[src/rtl/yolo_common_pkg.sv]
// rtl/yolo_common_pkg.sv - shared delay-line state encoding and delay clamp helper
package yolo_common_pkg;

    localparam logic FILL_CODE = 1'b0;
    localparam logic RUN_CODE  = 1'b1;

    typedef enum logic {
        ST_FILL = FILL_CODE,
        ST_RUN  = RUN_CODE
    } fill_state_e;

    // Zero maps to the shortest legal delay, oversize requests saturate.
    function automatic int unsigned clamp_delay(input int unsigned cfg, input int unsigned max_delay);
        int unsigned r;
        r = cfg;
        if (cfg == 32'd0) begin
            r = 32'd1;
        end else if (cfg > max_delay) begin
            r = max_delay;
        end
        return r;
    endfunction

endpackage

[src/rtl/dly_fill_ctrl.sv]
// rtl/dly_fill_ctrl.sv - active delay register, fill counter and primed flag
module dly_fill_ctrl
    import yolo_common_pkg::*;
#(
    parameter int MAX_DELAY     = 8,
    parameter int DEFAULT_DELAY = 8,
    localparam int DLY_W        = $clog2(MAX_DELAY + 1)
) (
    input  logic             clk,
    input  logic             rst,
    input  logic             enable,
    input  logic             load_delay,
    input  logic [DLY_W-1:0] delay_cfg,
    output logic [DLY_W-1:0] active_delay,
    output logic             primed
);

    logic [DLY_W-1:0] r_active_delay;
    logic [DLY_W-1:0] r_fill_cnt;
    logic [DLY_W-1:0] w_active_delay_nxt;
    logic [DLY_W-1:0] w_fill_cnt_nxt;
    fill_state_e      w_state;

    always_ff @(posedge clk) begin
        if (rst) begin
            r_active_delay <= DLY_W'(DEFAULT_DELAY);
            r_fill_cnt     <= '0;
        end else begin
            r_active_delay <= w_active_delay_nxt;
            r_fill_cnt     <= w_fill_cnt_nxt;
        end
    end

    // The sample accepted in the load cycle is the first one counted for the new delay.
    always_comb begin
        w_state            = (r_fill_cnt >= r_active_delay) ? ST_RUN : ST_FILL;
        w_active_delay_nxt = r_active_delay;
        w_fill_cnt_nxt     = r_fill_cnt;
        if (load_delay) begin
            w_active_delay_nxt = DLY_W'(clamp_delay(32'(delay_cfg), MAX_DELAY));
            w_fill_cnt_nxt     = enable ? DLY_W'(1) : '0;
        end else if (enable && (w_state == ST_FILL) && (r_fill_cnt < DLY_W'(MAX_DELAY))) begin
            w_fill_cnt_nxt = r_fill_cnt + 1'b1;
        end
    end

    assign active_delay = r_active_delay;
    assign primed       = (w_state == ST_RUN);

endmodule

[src/rtl/cfg_delay_line.sv]
// rtl/cfg_delay_line.sv - stall-aware runtime-configurable delay line with valid sideband
module cfg_delay_line
    import yolo_common_pkg::*;
#(
    parameter int DATA_WIDTH    = 128,
    parameter int MAX_DELAY     = 8,
    parameter int DEFAULT_DELAY = 8,
    localparam int DLY_W        = $clog2(MAX_DELAY + 1)
) (
    input  logic                  clk,
    input  logic                  rst,
    input  logic                  enable,
    input  logic                  valid_in,
    input  logic [DATA_WIDTH-1:0] data_in,
    input  logic                  flush,
    input  logic                  load_delay,
    input  logic [DLY_W-1:0]      delay_cfg,
    output logic [DATA_WIDTH-1:0] data_out,
    output logic                  valid_out,
    output logic                  primed,
    output logic [DLY_W-1:0]      active_delay
);

    logic [DATA_WIDTH-1:0] r_data [MAX_DELAY];
    logic [MAX_DELAY-1:0]  r_valid;
    logic [DLY_W-1:0]      w_active_delay;
    logic                  w_primed;
    logic                  w_tap_valid;

    dly_fill_ctrl #(
        .MAX_DELAY     (MAX_DELAY),
        .DEFAULT_DELAY (DEFAULT_DELAY)
    ) u_fill (
        .clk          (clk),
        .rst          (rst),
        .enable       (enable),
        .load_delay   (load_delay),
        .delay_cfg    (delay_cfg),
        .active_delay (w_active_delay),
        .primed       (w_primed)
    );

    // Data stages carry no reset so they can map onto shift-register primitives.
    always_ff @(posedge clk) begin
        if (enable) begin
            r_data[0] <= data_in;
            for (int k = 1; k < MAX_DELAY; k++) begin
                r_data[k] <= r_data[k-1];
            end
        end
    end

    always_ff @(posedge clk) begin
        if (rst) begin
            r_valid <= '0;
        end else if (flush) begin
            r_valid <= '0;
        end else if (enable) begin
            r_valid <= {r_valid[MAX_DELAY-2:0], valid_in};
        end
    end

    always_comb begin
        data_out    = r_data[0];
        w_tap_valid = r_valid[0];
        for (int k = 0; k < MAX_DELAY; k++) begin
            if (w_active_delay == DLY_W'(k + 1)) begin
                data_out    = r_data[k];
                w_tap_valid = r_valid[k];
            end
        end
    end

    assign valid_out    = w_tap_valid & w_primed;
    assign primed       = w_primed;
    assign active_delay = w_active_delay;

endmodule

[config.mk]
export PLATFORM = asap7
export DESIGN_NAME = cfg_delay_line
export DESIGN_NICKNAME = d
export VERILOG_FILES = /design/src/rtl/yolo_common_pkg.sv /design/src/rtl/dly_fill_ctrl.sv /design/src/rtl/cfg_delay_line.sv
export SDC_FILE = /design/constraint.sdc
export NUM_CORES = 1
export LEC_CHECK = 0
export BUFFER_PORTS_ARGS = -buffer_cell BUFx2_ASAP7_75t_R
export CORE_MARGIN = 3
export CORE_UTILIZATION = 40
export CORNER = BC
export CTS_CLUSTER_SIZE = 10
export DETAILED_ROUTE_END_ITERATION = 8
export PLACE_DENSITY = 0.7
export SLEW_MARGIN = 0
export SYNTH_ARGS = -nofsm -noshare
export SYNTH_HDL_FRONTEND = slang
export SYNTH_SLANG_ARGS = --single-unit
[constraint.sdc]
# times in ps, capacitances in fF
create_clock -name clk -period 290 [get_ports clk]
set_input_delay 43.5 -clock clk [delete_from_list [all_inputs] [get_ports clk]]
set_output_delay 43.5 -clock clk [all_outputs]
set_load 5 [all_outputs]
==> out/metrics.yaml, run 1 <==
outcome: "finished, violations left"
violations: "negative setup slack"
io_buffers: 271
cts_num_sinks: 1040
core_area_um2: 1740
final_cell_mix: "OA21x2 (1156), DFFHQNx1 (1036), INVx1 (912), NAND2x1 (908), BUFx2 (691)"
ioPinCount: 272
syn_area_per_cell_um2: 0.124
arrival_ps: 343
r2r_cells: 6
layout.nets: 6525
rsz0062_at_grt: "true"
holdPathStages: 5
numCtsBuffers: 113
firstDrtPassIters: 4
synthesis.instances: 5668
dp_cells: 6082
gr-usage-all-layers: 0.0829
worstPathMaxFanout: 14
worstSetupStartpointType: "register"
area_growth_pct: 16.0
rows: 154
initial_core_util: 0.404
finalWorstSetupSlack_ps: -96.9
fp.dieH_um: 47.9
dp.final_hpwl_um: 10800
hp-class: "input pin to register"
p_per_area_nw_per_um2: 19900
setup_violations: 130
p_leak_nw: 542
critPathCaptureType: "primary output"
drt_iter0_drc: 978
synth-main-ff-cell: "DFFHQNx1"
ys_seq_area_frac: 0.432
wl_per_cell_um: 2.43
r2r_end: "u_fill.r_fill_cnt[2]$_SDFFE_PP0P_"
hold_start: "data_in[9]"
antenna-diode-count: 0
num_vias: 49600
synth_top_cell_area_share: 0.432
synth_area_leader_cell: "DFFHQNx1"
grt_overflow: 0
synth-async-reset-ratio: 0
drc: 0
fin_hold_ws_ps: 9.26
hold_path_end: "r_data[0][9]$_DFFE_PP_"
syn-cell-area_um2: 702
yosys-top-cells-area: "DFFHQNx1 (43%), OA21x2 (17%), NAND2x1 (11%)"
ff2ff_setup_slack_ps: 45
min_period_over_period: 1.33
final_antenna_net_count: 0
syn-num-nets: 5806
ys_seq_elements: 1040
yosys_warnings: 1
cp_data_required_time_ps: 247
die-area_um2: 2290
cts_tree: "built"
irDropWorstVdd_uv: 9300
grt_pass1_vias: 45300
grt_max_degree: 82
clock_skew_ps: 8.78
ys_types: 32
min_period_ps: 387
htree_levels: 3
drt_wl_total_um: 16500
r2r-start: "u_fill.active_delay[0]$_SDFFE_PP0P_"
fin_cells: 6801
finalSetupTns_ps: -11651
max_cap_violations: 0
cts.path.max_buffers: 3
vias_per_cell: 7.29
max_freq_mhz: 2580
place_congestion: 0.558
cts_root_buf: "BUFx8"
tightest_slew_ps: 116
path_class: "register to primary output"
hold_viol_final: 0
slew-limit-headroom: 0.638
clk_latency_ps: 89
final_max_slew_viol_count: 0
die_x_um: 47.9
clkTransAtPathRegs_ps: 9
fill_cells: 8401
final_common_cell: "OA21x2"
grt_pass1_wl_um: 24700
drive_gt1_frac: 0.400
-- how the worst max path moves through the flow --
stage                                             start           end  slack [ps]  cells after the start
floorplan           u_fill.active_delay[0]$_SDFFE_PP0P_  data_out[10]          47                      8
global placement    u_fill.active_delay[2]$_SDFFE_PP0P_  data_out[33]           3                      8
detailed placement  u_fill.active_delay[1]$_SDFFE_PP0P_  data_out[71]         -13                      8
CTS                 u_fill.active_delay[3]$_SDFFE_PP1P_     valid_out         -93                      8
global route        u_fill.active_delay[2]$_SDFFE_PP0P_  data_out[29]        -111                     11
finish              u_fill.active_delay[2]$_SDFFE_PP0P_  data_out[16]         -97                     11
-- through the flow --
step	power [mW]	util	setup slack [ps]	cell area (um2)
floorplan	9.68	-	46.7	702
global placement	10.2	0.416	3.04	725
detailed placement	10.2	0.416	-12.7	725
CTS	16.3	0.464	-93.3	808
global route	16.7	0.468	-111	815
finish	16.2	0.468	-96.9	815
-- repair_timing --
item                                   in CTS  in global routing
cloned                                      7                  9
setup endpoints to repair                 131                131
pin swaps                                  53                 25
resized for setup                         193                 88
endpoints found under the hold margin     147                  0
hold buffers                              524                  0
setup buffers                              16                 20
-- cell type report --
cell class | count | area (um2) | area share
Multi-Input combinational cell | 3268 | 326 | 0.400
Inverter | 916 | 40.2 | 0.0493
Tap cell | 386 | 11.3 | 0.0138
Timing Repair Buffer | 1048 | 95.9 | 0.118
Clock buffer | 141 | 37.7 | 0.0463
Clock inverter | 2 | 0.525 | 0.000644
Sequential cell | 1040 | 303 | 0.372
-- cells by family after synthesis --
family | after synthesis | synth area share
and+or+nand+nor | 1193 | 0.154
xor gates and xnor gates | 1 | 0.000249
DFF | 1040 | 0.432
AOI/OAI and AO/OA | 2074 | 0.307
buffers and inverters | 1360 | 0.106
-- worst max-delay path, cell delays in order, from the launching register on --
cell,delay [ps]
DFFHQNx2,52
BUFx6f,19
BUFx6f,13
OR4x2,34
BUFx12f,16
BUFx3,16
BUFx6f,16
OA21x2,15
OA21x2,12
OA22x2,19
AOI21x1,15
BUFx3,21
-- synthesized netlist by cell type, types with 2 or more instances --
cell type / count
AO22x1: 130
BUFx3: 31
NAND2x1: 908
OR3x1: 4
AO221x1: 2
AND4x1: 3
AND5x1: 129
OA211x2: 9
OR2x2: 2
AOI21x1: 131
INVx2: 2
NOR2x1: 136
OR4x1: 3
BUFx4f: 11
DFFHQNx1: 1040
OA21x2: 1156
AO21x1: 515
AND3x1: 3
BUFx6f: 16
BUFx2: 386
AND2x2: 2
OA22x2: 128
INVx1: 912
-- where the power goes --
part	switching (mW)	internal, mW
logic	1.43	1.68
registers	0.717	6.53
clock network	2.22	3.65
total	4.37	11.9
-- flip-flops by register name, indices dropped and copies added (netlist names) --
name and flops:
r_data 1024, u_fill.r_fill_cnt 4, r_valid 8, u_fill.active_delay 4
-- metal layers --
| metal | global-route usage | part of all wire | routed length (um) | up-vias |
|---|---|---|---|---|
| M1 | - | - | - | 19900 |
| M2 | 0.188 | 0.39 | 6410 | 27000 |
| M3 | 0.172 | 0.49 | 8080 | 2268 |
| M4 | 0.0218 | 0.088 | 1460 | 388 |
| M5 | 0.0194 | 0.036 | 590 | 0 |
| M6 | 0 | 0 | 0 | 0 |
| M7 | 0 | 0 | 0 | - |
Power figures use the tool's default switching activity.
==> run 2: changes to the inputs <==
--- a/config.mk
+++ b/config.mk
@@ -6,9 +6,10 @@
 export NUM_CORES = 1
 export LEC_CHECK = 0
 export BUFFER_PORTS_ARGS = -buffer_cell BUFx2_ASAP7_75t_R
-export CORE_MARGIN = 3
+export CORE_MARGIN = 2
 export CORE_UTILIZATION = 40
 export CORNER = BC
+export CTS_BUF_LIST = BUFx4_ASAP7_75t_R BUFx8_ASAP7_75t_R
 export CTS_CLUSTER_SIZE = 10
 export DETAILED_ROUTE_END_ITERATION = 8
 export PLACE_DENSITY = 0.7
==> run 2 against run 1 <==
  * The flow still finishes with violations (negative setup slack)
  * Routed wire length down 2.8%
  * Via count fell by 0.18%
  * Clock power decreased by 26%
  * Power decreased by 9.8%
  * First-iteration DRC count rose by 7.9%
  * Cell area decreased by 1.1%
  * Flip-flop and latch count is the same
  * Setup slack improved by 14 ps
  * Hold slack improved by 4.4 ps
  * Sequential share of layout area grew 0.43 points
  * Highest routed layer is now M6
  * Critical path depth decreased by 5
  * Global-route usage rose by 0.57 points
==> out/metrics.yaml, run 2 (same netlist as run 1, synthesis figures left out) <==
outcome: "finished, violations left"
violations: "negative setup slack"
rows: 154
fp.dieH_um: 45.9
io_buffers: 271
max_cap_violations: 0
cts_root_buf: "BUFx8"
finalWorstSetupSlack_ps: -82.7
final_antenna_net_count: 0
cts_tree: "built"
drt_iter0_drc: 1055
clkTransAtPathRegs_ps: 11
wl_m2_um: 6430
dp_cells: 6122
place_congestion: 0.545
fin_cells: 6823
antenna-diode-count: 0
initial_core_util: 0.404
min_period_ps: 373
largest_register: "r_data"
area_growth_pct: 14.7
cts_num_sinks: 1040
grt_overflow: 0
firstDrtPassIters: 4
clk_latency_ps: 80
grt_pass1_vias: 45700
max_freq_mhz: 2680
num_vias: 49500
hold_viol_final: 0
p_sw_frac: 0.276
die_x_um: 45.9
p_per_area_nw_per_um2: 18200
numCtsBuffers: 121
core_area_um2: 1740
critPathCaptureType: "primary output"
clock_skew_ps: 5.88
grt_max_degree: 71
wl_per_cell_um: 2.36
worstSetupStartpointType: "register"
worstPathMaxFanout: 40
gr-usage-all-layers: 0.0886
drive_gt1_frac: 0.395
htree_levels: 3
drc: 0
min_period_over_period: 1.29
cp_data_required_time_ps: 247
dp_slack_ps: -4.52
p_sw_mw: 4.05
wl_m3_um: 7880
largest_reg_flops: 1024
slew-limit-headroom: 0.478
vias_per_cell: 7.25
path_class: "register to primary output"
final_max_slew_viol_count: 0
die-area_um2: 2110
clockPowerShare: 0.297
drt_wl_total_um: 16100
dp.final_hpwl_um: 10600
setup_violations: 130
p_leak_nw: 534
irDropWorstVdd_uv: 6100
rsz0062_at_grt: "true"
layout.nets: 6516
combPwrFrac: 0.209
final_cell_mix: "OA21x2 (1156), DFFHQNx1 (1037), INVx1 (912), NAND2x1 (907), BUFx2 (625)"
tightest_slew_ps: 167
hp-class: "input pin to register"
cts.path.max_buffers: 3
fin_hold_ws_ps: 13.7
ioPinCount: 272
top_regs: "r_data (1024), r_valid (8)"
arrival_ps: 329
final_common_cell: "OA21x2"
seq_power_share: 0.493
m4_length_um: 1340
internal_power_mw: 10.6
grt_pass1_wl_um: 24300
[run 2: per-layer routing]
| layer | global-route usage | part of all wire |
|---|---|---|
| M4 | 0.0214 | 0.083 |
| M6 | 0.000145 | 0.00012 |
| M7 | 0 | 0 |
| M3 | 0.184 | 0.49 |
| M2 | 0.207 | 0.40 |
| M5 | 0.0169 | 0.026 |
[run 2: power groups by stage]
stage / combinational, mW / clock [mW] / sequential, mW
6_report: 3.07 / 4.35 / 7.23
5_1_grt: 3.22 / 4.57 / 7.28
4_1_cts: 3.07 / 4.40 / 7.23
3_5_place_dp: 2.83 / 0 / 7.38
3_3_place_gp: 2.81 / 0 / 7.37
2_1_floorplan: 2.41 / 0 / 7.28
[run 2: cell type report]
| type | count | area [um2] |
|---|---|---|
| inverter | 916 | 40.2 |
| clock buffer | 175 | 27.9 |
| fill | 8449 | 933 |
| sequential | 1040 | 303 |
| multi-input combinational | 3268 | 325 |
| timing repair buffer | 1031 | 97.2 |
| tap | 386 | 11.3 |
| clock inverter | 7 | 0.452 |
[run 2: what timing repair did]
item                                   in CTS  in global routing
endpoints found under the hold margin     146                  0
gates resized for setup                   214                 79
pin swaps                                  32                 38
setup endpoints to repair                 130                130
gates cloned                               11                  6
setup buffers                              26                  6
hold buffers                              471                  0
[run 2: per-stage QoR]
step	instance area, um2	utilization	total power [mW]	setup TNS, ps
after detailed placement	727	0.419	10.2	-16.7
final	805	0.463	14.6	-9762
after global placement	727	0.419	10.2	-10.4
after global routing	805	0.463	15.1	-12139
after CTS	802	0.461	14.7	-10652
after floorplan	702	-	9.68	0
[run 2: path summary, 6_finish.rpt]
kind | start | end | slack, ps | depth (start not counted)
worst max register to register | u_fill.active_delay[0]$_SDFFE_PP0P_ | u_fill.r_fill_cnt[2]$_SDFFE_PP0P_ | 72 | 6
worst max-delay path | u_fill.active_delay[3]$_SDFFE_PP1P_ | data_out[122] | -83 | 6
worst min-delay path | load_delay | u_fill.active_delay[3]$_SDFFE_PP1P_ | 14 | 4
worst min register to register | r_data[1][55]$_DFFE_PP_ | r_data[1][183]$_DFFE_PP_ | 41 | 2
[run 2: worst max-delay path, cell delays in order, from the launching register on]
cell	delay, ps
DFFHQNx3	58
INVx5	11
AND4x2	38
BUFx12f	19
AO22x1	39
AOI21x1	12
BUFx2	22
==> run 3: changes to the inputs <==
--- a/config.mk
+++ b/config.mk
@@ -12,7 +12,7 @@
 export CTS_BUF_LIST = BUFx4_ASAP7_75t_R BUFx8_ASAP7_75t_R
 export CTS_CLUSTER_SIZE = 10
 export DETAILED_ROUTE_END_ITERATION = 8
-export PLACE_DENSITY = 0.7
+export PLACE_DENSITY_LB_ADDON = 0.25
 export SLEW_MARGIN = 0
 export SYNTH_ARGS = -nofsm -noshare
 export SYNTH_HDL_FRONTEND = slang
==> run 3 against run 2 <==
  * Flip-flop and latch count did not move
  * Cell area increased by 0.19%
  * Combinational power hardly changed
  * Non-clock buffer count down 7
  * Critical path depth grew 3
  * Final cell count rose by 0.32%
  * The run still ends with negative setup slack unresolved
  * Core utilization is 0.086 points higher
  * Largest cell class unchanged
  * Clock power rose by 8.0%
==> out/metrics.yaml, run 3 (same netlist as run 1, synthesis figures left out) <==
setup_violations: 130
dp.final_hpwl_um: 10700
clock_skew_ps: 6.56
hold_path_end: "r_data[0][124]$_DFFE_PP_"
p_sw_frac: 0.274
wl_m3_um: 7970
max_cap_violations: 0
largest_register: "r_data"
outcome: "finished, violations left"
max_freq_mhz: 2670
drc: 0
r2r-start: "u_fill.active_delay[0]$_SDFFE_PP0P_"
num_vias: 49400
top_regs: "r_data (1024), r_valid (8)"
area_growth_pct: 14.9
path_cells: "BUFx6f -> OR4x2 -> BUFx6f -> BUFx6f -> OA21x2 -> OA21x2 -> OA22x2 -> AOI21x1 -> BUFx3"
worstPathMaxFanout: 11
multi_input_area_um2: 325
seq_power_share: 0.483
die-area_um2: 2110
rows: 154
firstDrtPassIters: 5
grt_overflow: 0
grt_max_degree: 107
initial_core_util: 0.404
grt_pass1_wl_um: 24700
tightest_slew_ps: 210
path_class: "register to primary output"
finalWorstSetupSlack_ps: -84.5
hold_start: "data_in[124]"
cpMaxStageDelayCell: "DFFHQNx3"
p_per_area_nw_per_um2: 18600
cts_num_sinks: 1040
arrival_ps: 331
clk_latency_ps: 81
final_area_um2: 807
ioPinCount: 272
critPathCaptureType: "primary output"
layout.nets: 6520
place_congestion: 0.549
core_area_um2: 1740
internal_power_mw: 10.9
worstSetupStartpointType: "register"
htree_levels: 4
vias_per_cell: 7.21
drive_gt1_frac: 0.395
fin_util: 0.464
combPwrFrac: 0.203
hold_viol_final: 0
violations: "negative setup slack"
fin_cells: 6845
cts_root_buf: "BUFx8"
fp.dieH_um: 45.9
cts_tree: "built"
die_x_um: 45.9
finalSetupTns_ps: -9896
cp_data_required_time_ps: 247
register_area_um2: 303
min_period_over_period: 1.29
wl_m2_um: 6930
dp_cells: 6109
placed_cell_area_um2: 726
r2r_end: "u_fill.r_fill_cnt[2]$_SDFFE_PP0P_"
final_cell_mix: "OA21x2 (1156), DFFHQNx1 (1037), INVx1 (912), NAND2x1 (908), BUFx2 (637)"
largest_reg_flops: 1024
cts.path.max_buffers: 3
final_max_slew_viol_count: 0
ff2ff_setup_slack_ps: 51
grt_pass1_vias: 44900
hp-class: "input pin to register"
cpMostUsedCell: "BUFx6f"
p_leak_nw: 534
min_period_ps: 375
r2r_cells: 6
clockPowerShare: 0.314
gr-usage-all-layers: 0.0916
final_common_cell: "OA21x2"
fill_cells: 8873
drt_iter0_drc: 958
clkTransAtPathRegs_ps: 12
numCtsBuffers: 131
final_antenna_net_count: 0
holdPathStages: 5
drt_wl_total_um: 16500
wl_per_cell_um: 2.42
max_stage_delay_ps: 51
irDropWorstVdd_uv: 5270
rsz0062_at_grt: "true"
p_sw_mw: 4.10
m4_length_um: 1250
antenna-diode-count: 0
slew-limit-headroom: 0.344
io_buffers: 271
fin_hold_ws_ps: 12.6
## run 3: critical path, delay by kind of cell, from the launching register on
| kind | cells | cell delay [ps] |
|---|---|---|
| buf+inv | 4 | 81 |
| flops | 1 | 51 |
| simple gates | 1 | 39 |
| compound gates | 4 | 58 |
## run 3: worst max-delay path by stage
| stage | cells past startpoint | slack (ps) | endpoint | from |
|---|---|---|---|---|
| finish | 9 | -85 | data_out[63] | u_fill.active_delay[2]$_SDFFE_PP0P_ |
| global route | 9 | -100 | data_out[96] | u_fill.active_delay[2]$_SDFFE_PP0P_ |
| CTS | 9 | -91 | data_out[2] | u_fill.active_delay[1]$_SDFFE_PP0P_ |
| detailed placement | 8 | 0.4 | data_out[2] | u_fill.active_delay[2]$_SDFFE_PP0P_ |
| global placement | 7 | 1 | data_out[30] | u_fill.active_delay[3]$_SDFFE_PP1P_ |
| floorplan | 8 | 47 | data_out[10] | u_fill.active_delay[0]$_SDFFE_PP0P_ |
## run 3: through the flow
step / worst slack (ps) / power [mW]
after floorplan: 46.7 / 9.68
after global placement: 1.17 / 10.2
after detailed placement: 0.450 / 10.2
after CTS: -91.2 / 15.0
after global routing: -99.6 / 15.4
final: -84.5 / 15.0
## run 3: power groups by stage
| stage | clock, mW | sequential (mW) | combinational, mW |
|---|---|---|---|
| CTS | 4.75 | 7.23 | 3.05 |
| global route | 4.93 | 7.29 | 3.20 |
| detailed placement | 0 | 7.38 | 2.82 |
| floorplan | 0 | 7.28 | 2.41 |
| global placement | 0 | 7.38 | 2.80 |
| finish | 4.70 | 7.23 | 3.04 |
## run 3: cell type report
class / count / area share
Multi-Input combinational cell: 3269 / 0.403
Sequential cell: 1040 / 0.376
Timing Repair Buffer: 1024 / 0.117
Inverter: 916 / 0.0499
Clock buffer: 199 / 0.0385
Tap cell: 386 / 0.0140
Clock inverter: 11 / 0.000958
## run 3: repair_timing
action / CTS / global route
setup buffers: 19 / 17
gates cloned: 6 / 11
setup endpoints to repair: 130 / 130
hold buffers: 477 / 0
hold endpoints to repair: 152 / 0
resized for setup: 195 / 64
pin swaps: 41 / 38
## run 3: layer usage
| layer | track usage | share of wire | vias to the layer above |
|---|---|---|---|
| M4 | 0.0223 | 0.076 | 353 |
| M6 | 0 | 0 | 0 |
| M3 | 0.186 | 0.48 | 2023 |
| M7 | 0 | 0 | - |
| M2 | 0.218 | 0.42 | 27100 |
| M5 | 0.0175 | 0.024 | 0 |
| M1 | - | - | 19900 |
